--- src/rtl/register_bank_arbiter.sv ---
// register_bank_arbiter
// Arbitrates two request ports (A and B) onto a single external register bank.
// Each port issues one of four operations: read Ry, write Rx, copy Rx <- Ry,
// or the reserved code, which is acknowledged with an error and never touches
// the bank. When both ports request together, the FAIR parameter selects the
// policy: round-robin (FAIR=1) or fixed priority with A always winning (FAIR=0).
//
// Ports
//   clk, reset                  clock and synchronous active-high reset
//   req_x, op_x, rx_x, ry_x,    per-port request, opcode, destination select,
//   ind_x, wdata_x              source select, indirect flag, write data
//   ack_x, rdata_x, err_x       per-port completion pulse, result, error
//   busy                        high whenever a transaction is in flight
//   bank_read_en/write_en       bank strobes (forced low while reset is high)
//   bank_rx_sel/ry_sel          bank register selectors
//   bank_indirect_en            bank indirect mode for the Ry read
//   bank_wdata                  bank write data
//   bank_bus_data               bank read data, used only while reading
module register_bank_arbiter #(
  parameter bit FAIR = 1'b1
) (
  input  logic       clk,
  input  logic       reset,
  input  logic       req_a,
  input  logic       req_b,
  input  logic [1:0] op_a,
  input  logic [1:0] op_b,
  input  logic [2:0] rx_a,
  input  logic [2:0] rx_b,
  input  logic [2:0] ry_a,
  input  logic [2:0] ry_b,
  input  logic       ind_a,
  input  logic       ind_b,
  input  logic [7:0] wdata_a,
  input  logic [7:0] wdata_b,
  output logic       ack_a,
  output logic       ack_b,
  output logic [7:0] rdata_a,
  output logic [7:0] rdata_b,
  output logic       err_a,
  output logic       err_b,
  output logic       busy,
  output logic       bank_read_en,
  output logic       bank_write_en,
  output logic [2:0] bank_rx_sel,
  output logic [2:0] bank_ry_sel,
  output logic       bank_indirect_en,
  output logic [7:0] bank_wdata,
  input  logic [7:0] bank_bus_data
);

  typedef enum logic [1:0] {
    IDLE    = 2'd0,
    ACCESS  = 2'd1,
    COPY_WR = 2'd2,
    RESP    = 2'd3
  } state_t;

  localparam logic [1:0] OP_READ  = 2'b00;
  localparam logic [1:0] OP_WRITE = 2'b01;
  localparam logic [1:0] OP_COPY  = 2'b10;
  localparam logic [1:0] OP_RSVD  = 2'b11;

  state_t     state_q, state_d;
  logic       lastGrantB_q, lastGrantB_d;
  logic       grantB_q, grantB_d;
  logic [1:0] op_q, op_d;
  logic [2:0] rx_q, rx_d;
  logic [2:0] ry_q, ry_d;
  logic       ind_q, ind_d;
  logic [7:0] bankWdata_q, bankWdata_d;
  logic [7:0] result_q, result_d;
  logic [7:0] rdataA_q, rdataA_d;
  logic [7:0] rdataB_q, rdataB_d;
  logic       pickB;
  logic       readEn;
  logic       writeEn;

  // Winner selection. A lone requester always wins. Under contention the
  // round-robin policy hands the grant to whichever port did not win last,
  // while fixed priority always picks A.
  always_comb begin
    if (req_a && req_b) begin
      pickB = FAIR ? ~lastGrantB_q : 1'b0;
    end else begin
      pickB = req_b;
    end
  end

  // Next-state and bank strobe logic. The winner's request fields are latched
  // once in IDLE and then stay frozen for the whole transaction. The write data
  // register doubles as the bank write data output, so for a copy it is
  // reloaded with the value read in ACCESS and COPY_WR simply writes it back.
  // rdata for the granted port is loaded on the edge that enters RESP, so it
  // is already valid in the ack cycle and holds afterwards.
  always_comb begin
    state_d      = state_q;
    lastGrantB_d = lastGrantB_q;
    grantB_d     = grantB_q;
    op_d         = op_q;
    rx_d         = rx_q;
    ry_d         = ry_q;
    ind_d        = ind_q;
    bankWdata_d  = bankWdata_q;
    result_d     = result_q;
    rdataA_d     = rdataA_q;
    rdataB_d     = rdataB_q;
    readEn       = 1'b0;
    writeEn      = 1'b0;

    case (state_q)
      IDLE: begin
        if (req_a || req_b) begin
          grantB_d     = pickB;
          lastGrantB_d = pickB;
          op_d         = pickB ? op_b    : op_a;
          rx_d         = pickB ? rx_b    : rx_a;
          ry_d         = pickB ? ry_b    : ry_a;
          ind_d        = pickB ? ind_b   : ind_a;
          bankWdata_d  = pickB ? wdata_b : wdata_a;
          state_d      = (op_d == OP_RSVD) ? RESP : ACCESS;
        end
      end
      ACCESS: begin
        case (op_q)
          OP_READ: begin
            readEn   = 1'b1;
            result_d = bank_bus_data;
            state_d  = RESP;
          end
          OP_WRITE: begin
            writeEn  = 1'b1;
            result_d = bankWdata_q;
            state_d  = RESP;
          end
          OP_COPY: begin
            readEn      = 1'b1;
            result_d    = bank_bus_data;
            bankWdata_d = bank_bus_data;
            state_d     = COPY_WR;
          end
          default: begin
            state_d = RESP;
          end
        endcase
      end
      COPY_WR: begin
        writeEn = 1'b1;
        state_d = RESP;
      end
      RESP: begin
        state_d = IDLE;
      end
      default: begin
        state_d = IDLE;
      end
    endcase

    if (state_d == RESP) begin
      if (grantB_d) begin
        rdataB_d = result_d;
      end else begin
        rdataA_d = result_d;
      end
    end
  end

  // State register. Reset abandons any transaction in flight without an ack
  // and leaves A as the winner of the first contention.
  always_ff @(posedge clk) begin
    if (reset) begin
      state_q      <= IDLE;
      lastGrantB_q <= 1'b1;
      grantB_q     <= 1'b0;
      op_q         <= 2'b00;
      rx_q         <= 3'd0;
      ry_q         <= 3'd0;
      ind_q        <= 1'b0;
      bankWdata_q  <= 8'h00;
      result_q     <= 8'h00;
      rdataA_q     <= 8'h00;
      rdataB_q     <= 8'h00;
    end else begin
      state_q      <= state_d;
      lastGrantB_q <= lastGrantB_d;
      grantB_q     <= grantB_d;
      op_q         <= op_d;
      rx_q         <= rx_d;
      ry_q         <= ry_d;
      ind_q        <= ind_d;
      bankWdata_q  <= bankWdata_d;
      result_q     <= result_d;
      rdataA_q     <= rdataA_d;
      rdataB_q     <= rdataB_d;
    end
  end

  // Strobes are gated by reset combinationally so that no bank write can
  // commit on a reset edge, even in the middle of COPY_WR.
  assign bank_read_en     = readEn & ~reset;
  assign bank_write_en    = writeEn & ~reset;
  assign bank_rx_sel      = rx_q;
  assign bank_ry_sel      = ry_q;
  assign bank_indirect_en = ind_q;
  assign bank_wdata       = bankWdata_q;

  assign ack_a   = (state_q == RESP) && !grantB_q;
  assign ack_b   = (state_q == RESP) && grantB_q;
  assign err_a   = ack_a && (op_q == OP_RSVD);
  assign err_b   = ack_b && (op_q == OP_RSVD);
  assign rdata_a = rdataA_q;
  assign rdata_b = rdataB_q;
  assign busy    = (state_q != IDLE);

endmodule
--- config.mk ---
export PLATFORM = ihp-sg13g2
export DESIGN_NAME = register_bank_arbiter
export DESIGN_NICKNAME = d
export VERILOG_FILES = /design/src/rtl/register_bank_arbiter.sv
export SDC_FILE = /design/constraint.sdc
export NUM_CORES = 1
export LEC_CHECK = 0
export ABC_AREA = 1
export ABC_CLOCK_PERIOD_IN_PS = 2500
export BUFFER_PORTS_ARGS = -buffer_cell sg13g2_buf_2
export CAP_MARGIN = 30
export CELL_PAD_IN_SITES_DETAIL_PLACEMENT = 1
export CELL_PAD_IN_SITES_GLOBAL_PLACEMENT = 2
export CORE_ASPECT_RATIO = 0.9
export CORE_MARGIN = 35
export CORE_UTILIZATION = 25
export CTS_CLUSTER_SIZE = 5
export DETAILED_ROUTE_END_ITERATION = 10
export GPL_TIMING_DRIVEN = 1
export PLACE_DENSITY = 0.65
export REMOVE_ABC_BUFFERS = 1
export SETUP_SLACK_MARGIN = 0.4
export SLEW_MARGIN = 5
export SYNTH_ARGS = -nofsm -noshare
export SYNTH_HDL_FRONTEND = slang
export SYNTH_SLANG_ARGS = --single-unit
--- constraint.sdc ---
create_clock -name clk -period 2.5 [get_ports clk]
set_input_delay 0.5 -clock clk [delete_from_list [all_inputs] [get_ports clk]]
set_output_delay 0.5 -clock clk [all_outputs]
set_load 0.05 [all_outputs]
=== Yosys cells after proc, flatten, opt, wreduce, memory -nomap -nowiden ===
Index checks and enable logic that the tools add are counted.

* Word-level logic and storage cells: 63
* Bits in registers: 45

* Bitwise operators: 5
* Reductions and logical operators: 16
* Multiplexer cells: 21
* Equality and inequality tests: 10

{| class="wikitable"
|+ Operators with widths
! operator !! number
|-
| 2-to-1 mux 8 bit || 4
|-
| case mux 8 bit (2 select lines) || 2
|-
| equality test 2 bit (second input constant) || 6
|-
| 2-to-1 mux 1 bit || 8
|-
| case mux 2 bit (4 select lines) || 1
|-
| 2-to-1 mux 2 bit || 3
|-
| 2-to-1 mux 3 bit || 2
|-
| AND reduction 2 bit || 3
|-
| logical AND 1 bit || 5
|-
| equality test 2 x 1 -> 1 bit (second input constant) || 2
|-
| logical NOT 2 bit || 2
|-
| inequality test 2 bit (second input constant) || 2
|-
| nonzero test 2 bit || 2
|-
| inverter 1 bit || 3
|-
| AND reduction 3 bit || 1
|-
| AND 1 bit || 2
|-
| case mux 1 bit (2 select lines) || 1
|-
| OR reduction 2 bit || 1
|-
| logical NOT 1 bit || 1
|-
| logical OR 1 bit || 1
|}

=== Longest topological paths before layout ===
Gate-level depths: netlist (run 1).

* Word-level depth: 9
* Depth in mapped cells: 12
* Gate-level depth less buffers: 10

=== Worst setup path before layout (run 1) ===
OpenSTA, ideal clock, no wires.

* Path kind: register to output
* Start point: register state_q[0]
* End point: output bank_read_en
* Data arrival time: 1.062 ns
* Cell stages (with the launch flop): 6
* Data required time: 2.000 ns
* Slack: 0.938 ns
* Cells stage by stage: dfrbpq_1 -> inv_1 -> nor2_2 -> inv_1 -> buf_1 -> nor3_1

* Longest elaborated chain between the ends: 3

{| class="wikitable"
|+ RTL lines
! item !! line !! source
|-
| start, declared || 64 || <nowiki>state_t state_q, state_d;</nowiki>
|-
| start signal, assigned || 184 || <nowiki>state_q <= state_d;</nowiki>
|-
| equality test 2 x 1 -> 1 bit || 111 || <nowiki>case (state_q)</nowiki>
|-
| 2-to-1 mux 1 bit || 111 ||
|-
| AND 1 bit || 200 || <nowiki>assign bank_read_en = readEn & ~reset;</nowiki>
|-
| end, declared || 43 || <nowiki>output logic bank_read_en,</nowiki>
|}

Every way passes these cells.

=== Final worst setup path (run 1) ===
* Start point: input req_b
* End point: register rdataB_q[2] (netlist: rdata_b[2])

* Longest elaborated chain between the ends: 9

{| class="wikitable"
|+ RTL lines
! item !! line !! source
|-
| start, declared || 25 || <nowiki>input logic req_b,</nowiki>
|-
| logical AND 1 bit || 83 || <nowiki>if (req_a && req_b) begin</nowiki>
|-
| 2-to-1 mux 1 bit || 83 ||
|-
| 2-to-1 mux 2 bit || 116 || <nowiki>op_d = pickB ? op_b : op_a;</nowiki>
|-
| equality test 2 bit || 121 || <nowiki>state_d = (op_d == OP_RSVD) ? RESP : ACCESS;</nowiki>
|-
| 2-to-1 mux 2 bit || 121 ||
|-
| 2-to-1 mux 2 bit || 113 || <nowiki>if (req_a || req_b) begin</nowiki>
|-
| case mux 2 bit (4 select lines) || 111 ||
|-
| equality test 2 bit || 159 || <nowiki>if (state_d == RESP) begin</nowiki>
|-
| AND reduction 2 bit (no source line) (*) || n/a ||
|-
| end signal, assigned || 194 || <nowiki>rdataB_q <= rdataB_d;</nowiki>
|-
| end, declared || 74 || <nowiki>logic [7:0] rdataB_q, rdataB_d;</nowiki>
|}

Every way passes the cells marked *; elsewhere a longest branch is shown, timed or not.
A chain may end at the register's enable or synchronous reset.

==> impl_metrics.toml, run 1 <==
[run_status]
status = "finished, final reports clean"

[route]
routed_wl_um = 12600
vias = 2356
drc = 0
antenna_left = 0
routed_via_density = 5.22
first_iter_violations = 59
wl_per_cell_um = 27.9
dr.pass1.iters = 6

[floorplan]
core_area_sq_um = 17700
die-width_um = 212
die_area_sq_um = 42100
die_y_um = 198
taps = 0
io_pins = 84
initial_core_util_pct = 25.8
num_rows = 33

[logic_synthesis]
synth-seq-cells = 45
yosysWarnings = 1
seq_area_frac_synth_pct = 48.3
syn_area_per_cell_sq_um = 14.8
synth_cell_types = 23
syn_inst = 309
netlist_area_sq_um = 4570

[placement]
post-dp-hpwl_um = 10600
gp_congestion = 0.548
port_buffers = 83
place_area_sq_um = 5610
place_ws_ns = 0.584

[worst_setup_path]
critPathMaxFanout = 8
reg2reg_slack_ns = 0.93
critPathLaunchType = "input port"
arrival_ns = 1.76
timing.rr.start = "state_q[1]"
path_class = "input port to flip-flop"
r2r_end = "rdata_b[2]"
cp.required_ns = 2.55
reg2reg_depth = 9
cp-end-kind = "flip-flop"

[sta]
max_freq_mhz = 586
tightest_slew_ns = 0.481
min_period_ns = 1.71
layout_setup_ws_ns = 0.793
drv_slew = 0
fin_skew_ns = 0.00181
drv_fanout = 0
max_slew_margin_pct = 80.8
tns_ns = 0
finalHoldViolCount = 0
finalCritPeriodShare_pct = 68.3
rsz0062_at_grt = "no"
final-setup-viol-count = 0

[power]
seqPwrFrac_pct = 49.0
p_per_area_nw_per_um2 = 426
p_leak_nw = 725
swShare_pct = 30.8
power_frac_comb_pct = 32.5
p_int_mw = 1.72
p_sw_mw = 0.768
clock_power_share_pct = 18.5
peakVddDrop_mv = 7.32

[grt]
grt_pass1_wl_um = 19000
antenna_found_initial = 0
overflow = 0
grt.busiest_layer = "Metal2"
grtUsageTotal_pct = 4.08
grt_max_degree = 9
gr-usage-metal2_pct = 8.96
grt_pass1_vias = 2608
grt_util_metal4_pct = 0
gr-usage-metal3_pct = 7.49

[clocking]
hold_buffers = 0
postCtsSetupBuffers = 0
cts_root_buf = "buf_8"
clkTransAtPathRegs_ns = 0.03
clockBufferDepth = 2
cts.sinks = 45
cts_tree = "built"
cts_buffers = 9
post_cts_resized = 0
cts_htree_levels = 3
insertion_delay_ns = 0.17

[worst_hold_path]
min_to = "op_q[1]"
hp-start = "op_q[1]"
hold_path_depth = 2
hp-class = "flip-flop to flip-flop"

[cells_and_area]
n_antenna_cell = 0
drive_above_1_share_pct = 26.6
mostFrequentLayoutCells = "buf_2 (83), dfrbpq_1 (45), tiehi (45)"
multi_input_area_sq_um = 2010
seq_area_sq_um = 2200
syn_to_final_growth_pct = 28.0
layout_commonest_cell = "buf_2"
final_area_sq_um = 5840
nets = 496
nFillCells = 1341

[run]
maxCapViolCount = 0
[Yosys cell counts (all sizes together)]
cell	count	area [sq um]
a21oi	44	399
and3	3	38.1
buf	19	183
dfrbpq	45	2200
inv	29	160
nand2	35	269
nand2b	17	198
nand3	9	81.6
nand4	16	174
nor2	20	156
nor2b	31	318
nor3	9	96.2
o21ai	31	281
tiehi	1	7.26
[critical path, cell delays in order]
cell	delay, ns
buf_2	0.07
nor2_1	0.08
nor2_2	0.08
inv_1	0.13
a21oi_1	0.20
inv_1	0.09
nand3_1	0.41
nand2b_2	0.08
nor2b_2	0.12
[state kept, by name, indices dropped and copies added (netlist names)]
name and flops:
bank_wdata 8, rdata_a 8, rdata_b 8, result_q 8, bank_rx_sel 3, bank_ry_sel 3, op_q 2, state_q 2
bank_indirect_en 1, grantB_q 1, lastGrantB_q 1
[power groups by stage]
stage / logic, mW / clock network, mW / registers (mW)
after floorplan: 0.386 / 0 / 1.39
after global placement: 0.820 / 0 / 1.23
after detailed placement: 0.828 / 0 / 1.23
after CTS: 0.831 / 0.480 / 1.22
after global routing: 0.903 / 0.507 / 1.23
final: 0.811 / 0.460 / 1.22
[through the flow]
step / hold WS (ns) / util [%] / power, mW / instances
2_1_floorplan: 0.286 / - / 1.78 / 334
3_3_place_gp: 0.321 / 31.7 / 2.05 / 439
3_5_place_dp: 0.320 / 31.7 / 2.06 / 439
4_1_cts: 0.330 / 33.0 / 2.53 / 451
5_1_grt: 0.346 / 33.0 / 2.64 / 451
6_report: 0.334 / 33.0 / 2.49 / 451
[routing by layer]
metal / up-vias / routed length [um]
Metal5: - / 7
Metal4: 2 / 24
Metal3: 12 / 6390
Metal2: 1047 / 6180
Metal1: 1295 / -
[final cells by class]
type,count,share of cell area [%]
repair buffers,105,15.6
multi-input cells,215,34.4
clock inverters,3,0.280
clock buffers,9,3.63
tie cells,45,5.59
inverters,29,2.73
flip-flops and latches,45,37.7
[worst max-delay path by stage]
stage          start  cells past startpoint          to
2_1_floorplan  req_a                      8  rdata_b[0]
3_3_place_gp   req_a                      9  rdata_b[1]
3_5_place_dp   req_a                      9  rdata_b[2]
4_1_cts        req_a                      9  rdata_b[2]
5_1_grt        req_b                      9  rdata_b[1]
6_report       req_b                      9  rdata_b[2]
[cells by family after synthesis]
group / Yosys count / share of synthesized area [%]
AO/OA/AOI/OAI: 75 / 14.9
buffers and inverters: 48 / 7.51
flip-flops: 45 / 48.3
other: 1 / 0.159
AND/OR/NAND/NOR: 140 / 29.1
No activity file was read; power rests on OpenSTA's default activity.
==> run 2, diff against run 1 <==
ABC_CLOCK_PERIOD_IN_PS = 1750   (was 2500)
clock period = 1.75 ns   (was 2.5 ns; I/O delays follow)
==> impl_metrics.toml, run 2 (synthesis gave the netlist of run 1 again) <==
[cells_and_area]
layout_commonest_cell = "buf_2"
drive_above_1_share_pct = 33.1
mostFrequentLayoutCells = "buf_2 (93), tiehi (45), dfrbpq_1 (44)"
n_antenna_cell = 0
syn_to_final_growth_pct = 35.7
nets = 523

[grt]
antenna_found_initial = 0
grt_max_degree = 9
grtUsageTotal_pct = 4.18
overflow = 0
grt_pass1_vias = 2740
grt_pass1_wl_um = 19500

[worst_setup_path]
path_class = "flip-flop to flip-flop"
max_stage_delay_ns = 0.20
critPathMaxFanout = 8
reg2reg_slack_ns = 0.47
cp_cell_sequence = "nor2_2 -> inv_2 -> nor2_2 -> nand2_2 -> nor2b_2 -> nand2_2 -> nand2_2 -> nand3_1 -> buf_8 -> nand2b_2 -> nor2b_2"
slowest_stage = "dfrbpq_1"
crit_cells = 11
cp_num_buf_inv = 2
cpLargestDelayFamily = "simple AND/OR/NAND/NOR gates"
r2r_end = "rdata_b[3]"
arrival_ns = 1.33
critPathLaunchType = "flip-flop"
timing.rr.start = "state_q[0]"
reg2reg_depth = 11
cp-end-kind = "flip-flop"
cp.required_ns = 1.80
crit_top_cell = "nand2_2"

[route]
dr.pass1.iters = 4
drc = 0
routed_via_density = 5.17
antenna_left = 0
first_iter_violations = 77
routed_wl_um = 13300
wl_per_cell_um = 27.9
vias = 2471

[clocking]
cts_root_buf = "buf_8"
cts_buffers = 9
cts_tree = "built"
clockBufferDepth = 2
clkTransAtPathRegs_ns = 0.03
cts_htree_levels = 3
insertion_delay_ns = 0.17
cts.sinks = 45

[floorplan]
die_area_sq_um = 42100
die_y_um = 198
io_pins = 84
die-width_um = 212
initial_core_util_pct = 25.8
num_rows = 33
taps = 0
core_area_sq_um = 17700

[power]
p_per_area_nw_per_um2 = 600
peakVddDrop_mv = 5.35
p_leak_nw = 706

[sta]
min_period_ns = 1.28
drv_slew = 0
finalCritPeriodShare_pct = 73.1
max_freq_mhz = 782
timing.hold.ws_ns = 0.316
max_slew_margin_pct = 92.2
finalHoldViolCount = 0
tightest_slew_ns = 0.195
final-setup-viol-count = 0
drv_fanout = 0
fin_skew_ns = 0.00349
rsz0062_at_grt = "yes"
tns_ns = 0
layout_setup_ws_ns = 0.471

[worst_hold_path]
hp-class = "flip-flop to flip-flop"
hold_path_depth = 2
hp-start = "lastGrantB_q"
min_to = "lastGrantB_q"

[placement]
place_ws_ns = 0.135
post-dp-hpwl_um = 10800
port_buffers = 83
gp_congestion = 0.551

[run]
maxCapViolCount = 0

[run_status]
status = "finished, final reports clean"
==> run 2: cell types whose count changed in the layout (fill, tap and decap cells not counted), sizes merged <==
| cell | delta |
|---|---|
| buf | +27 |
==> run 2: what timing repair did <==
action	CTS	global route
gates resized for setup	12	27
setup buffers	3	21
endpoints found under the hold margin	0	0
setup endpoints to repair	22	21
pin swaps	1	10
hold buffers	0	0
==> run 2: per-stage QoR <==
| stage | util, % | area, sq um | power [mW] | cells |
|---|---|---|---|---|
| final | 35.0 | 6190 | 3.72 | 478 |
| after global placement | 31.8 | 5640 | 2.94 | 442 |
| after detailed placement | 31.8 | 5640 | 2.95 | 442 |
| after global routing | 35.0 | 6190 | 3.92 | 478 |
| after CTS | 33.5 | 5930 | 3.66 | 457 |
| after floorplan | - | 4700 | 2.54 | 334 |
==> run 2: layout make-up <==
cell class              instances  area [sq um]
clock buffers                   9           212
clock inverters                 3          16.3
fillers                      1340         11500
inverters                      29           169
multi-input cells             215          2080
flip-flops and latches         45          2210
tie cells                      45           327
repair buffers                132          1180
==> run 2: per-layer routing <==
layer / routed length (um) / GRT usage (%)
Metal2: 6710 / 9.39
Metal5: 0 / 0
Metal3: 6580 / 7.50
Metal4: 33 / 0
==> run 2: worst max-delay path by stage <==
stage                     startpoint       endpoint
after floorplan                req_a     rdata_b[0]
after global placement         req_b     rdata_b[4]
after detailed placement       req_a  bank_wdata[3]
after CTS                 state_q[0]     rdata_a[0]
after global routing      state_q[1]     rdata_b[4]
final                     state_q[0]     rdata_b[3]
==> run 2: worst reg2reg max path, stage by stage, from the launching register on <==
cell and delay (ns):
dfrbpq_1 0.20, nor2_2 0.08, inv_2 0.05, nor2_2 0.13, nand2_2 0.07, nor2b_2 0.07, nand2_2 0.07, nand2_2 0.09
nand3_1 0.13, buf_8 0.13, nand2b_2 0.03, nor2b_2 0.09
==> run 2: where the power goes <==
group	internal [mW]	total [mW]	switching, mW
clock network	0.383	0.661	0.277
logic	0.515	1.31	0.799
registers	1.67	1.74	0.0744
==> run 3, diff against run 2 <==
ABC_CLOCK_PERIOD_IN_PS = 1200   (was 1750)
clock period = 1.2 ns   (was 1.75 ns; I/O delays follow)
==> impl_metrics.toml, run 3 (synthesis gave the netlist of run 1 again) <==
[sta]
drv_fanout = 0
max_slew_margin_pct = 92.4
max_freq_mhz = 811
drv_slew = 0
tightest_slew_ns = 0.191
fin_skew_ns = 0.00326
finalHoldViolCount = 0
final-setup-viol-count = 15
min_period_ns = 1.23
finalCritPeriodShare_pct = 103
layout_setup_ws_ns = -0.0324
rsz0062_at_grt = "yes"

[clocking]
cts_buffers = 9
hold_buffers = 0
cts_root_buf = "buf_8"
cts_htree_levels = 3
clkTransAtPathRegs_ns = 0.03
insertion_delay_ns = 0.17
cts.sinks = 45
clockBufferDepth = 2
cts_tree = "built"

[grt]
antenna_found_initial = 0
grt_max_degree = 9
grt_pass1_wl_um = 20800
grt_pass1_vias = 2848
overflow = 0
grtUsageTotal_pct = 4.44

[route]
dr.pass1.iters = 4
drc = 0
routed_wl_um = 14200
metal2Wirelength_um = 7640
first_iter_violations = 92
antenna_left = 0
top_layer = "Metal4"
vias = 2545
wl_metal4_um = 15
metal3_length_um = 6530
wl_per_cell_um = 27.2
routed_via_density = 4.88

[floorplan]
num_rows = 33
die-width_um = 212
taps = 0
core_area_sq_um = 17700
initial_core_util_pct = 25.8
die_area_sq_um = 42100
io_pins = 84
die_y_um = 198

[worst_setup_path]
critPathLaunchType = "flip-flop"
critPathMaxFanout = 8
cp.required_ns = 1.25
crit_top_cell = "nand2_2"
startpoint = "state_q[0]"
timing.rr.start = "state_q[0]"
cp_num_buf_inv = 3
cpLargestDelayFamily = "simple AND/OR/NAND/NOR gates"
slowest_stage = "dfrbpq_2"
crit_cells = 12
cp_cell_sequence = "nor2_2 -> inv_2 -> nor2_2 -> buf_2 -> nand2_2 -> nor2b_2 -> nand2_2 -> nand2_2 -> nand3_1 -> buf_8 -> nand2b_2 -> nor2b_2"
path_class = "flip-flop to flip-flop"
arrival_ns = 1.29
max_stage_delay_ns = 0.19
reg2reg_depth = 12
cp-end-kind = "flip-flop"

[cells_and_area]
mostFrequentLayoutCells = "buf_2 (81), buf_1 (50), tiehi (45)"
utilization_pct = 41.0
n_antenna_cell = 0
syn_to_final_growth_pct = 59.2
nets = 566
drive_above_1_share_pct = 41.1
layout_commonest_cell = "buf_2"

[worst_hold_path]
hold_path_depth = 3
hp-class = "input port to flip-flop"
hp-start = "rx_b[0]"

[power]
peakVddDrop_mv = 11.9
p_leak_nw = 662
p_per_area_nw_per_um2 = 835

[placement]
port_buffers = 83
post-dp-hpwl_um = 10900
gp_congestion = 0.550
place_ws_ns = -0.191

[run]
maxCapViolCount = 0

[run_status]
violations = "negative setup slack"
status = "complete, but fails checks"
[run 3: tightest hold or removal path, stage by stage]
cell and delay, ns:
buf_2 0.06, nand2_1 0.04, a21oi_1 0.05
[run 3: report_power, final]
group	switching [mW]	internal, mW
combinational	1.30	1.23
clock	0.412	0.559
sequential	0.121	2.44
total	1.83	4.23
[run 3: path summary, 6_finish.rpt]
path / end / slack [ns]
hold / removal: bank_rx_sel[0] / 0.24
setup reg to reg: rdata_b[4] / -0.03
setup / recovery: rdata_b[4] / -0.03
hold reg to reg: lastGrantB_q / 0.32
[run 3: what timing repair did]
item / CTS / global route
endpoints found under the setup margin: 52 / 65
setup buffers: 20 / 17
pin swaps: 17 / 17
endpoints found under the hold margin: 0 / 0
gates resized for setup: 98 / 33
cloned: 0 / 0
[run 3: per-layer routing]
metal	up-vias	global-route usage, %
Metal5	-	0
Metal1	1435	-
Metal2	1104	10.3
Metal4	0	0
Metal3	6	7.70
[run 3: stage by stage]
step	cell area [sq um]	setup TNS, ns	power (mW)	cells	hold slack [ns]
finish	7270	-0.266	6.07	521	0.243
global route	7270	-2.31	6.39	521	0.232
CTS	6960	-0.00628	5.92	504	0.231
detailed placement	5960	-3.44	4.49	472	0.323
global placement	5960	-2.17	4.46	472	0.323
floorplan	4700	-10.64	3.71	334	0.286
[run 3: final cells by class]
cell class | instances | area, sq um
Fill cell | 1271 | 10500
Clock buffer | 9 | 212
Multi-Input combinational cell | 215 | 2220
Tie cell | 45 | 327
Clock inverter | 3 | 16.3
Timing Repair Buffer | 175 | 2120
Inverter | 29 | 167
Sequential cell | 45 | 2210
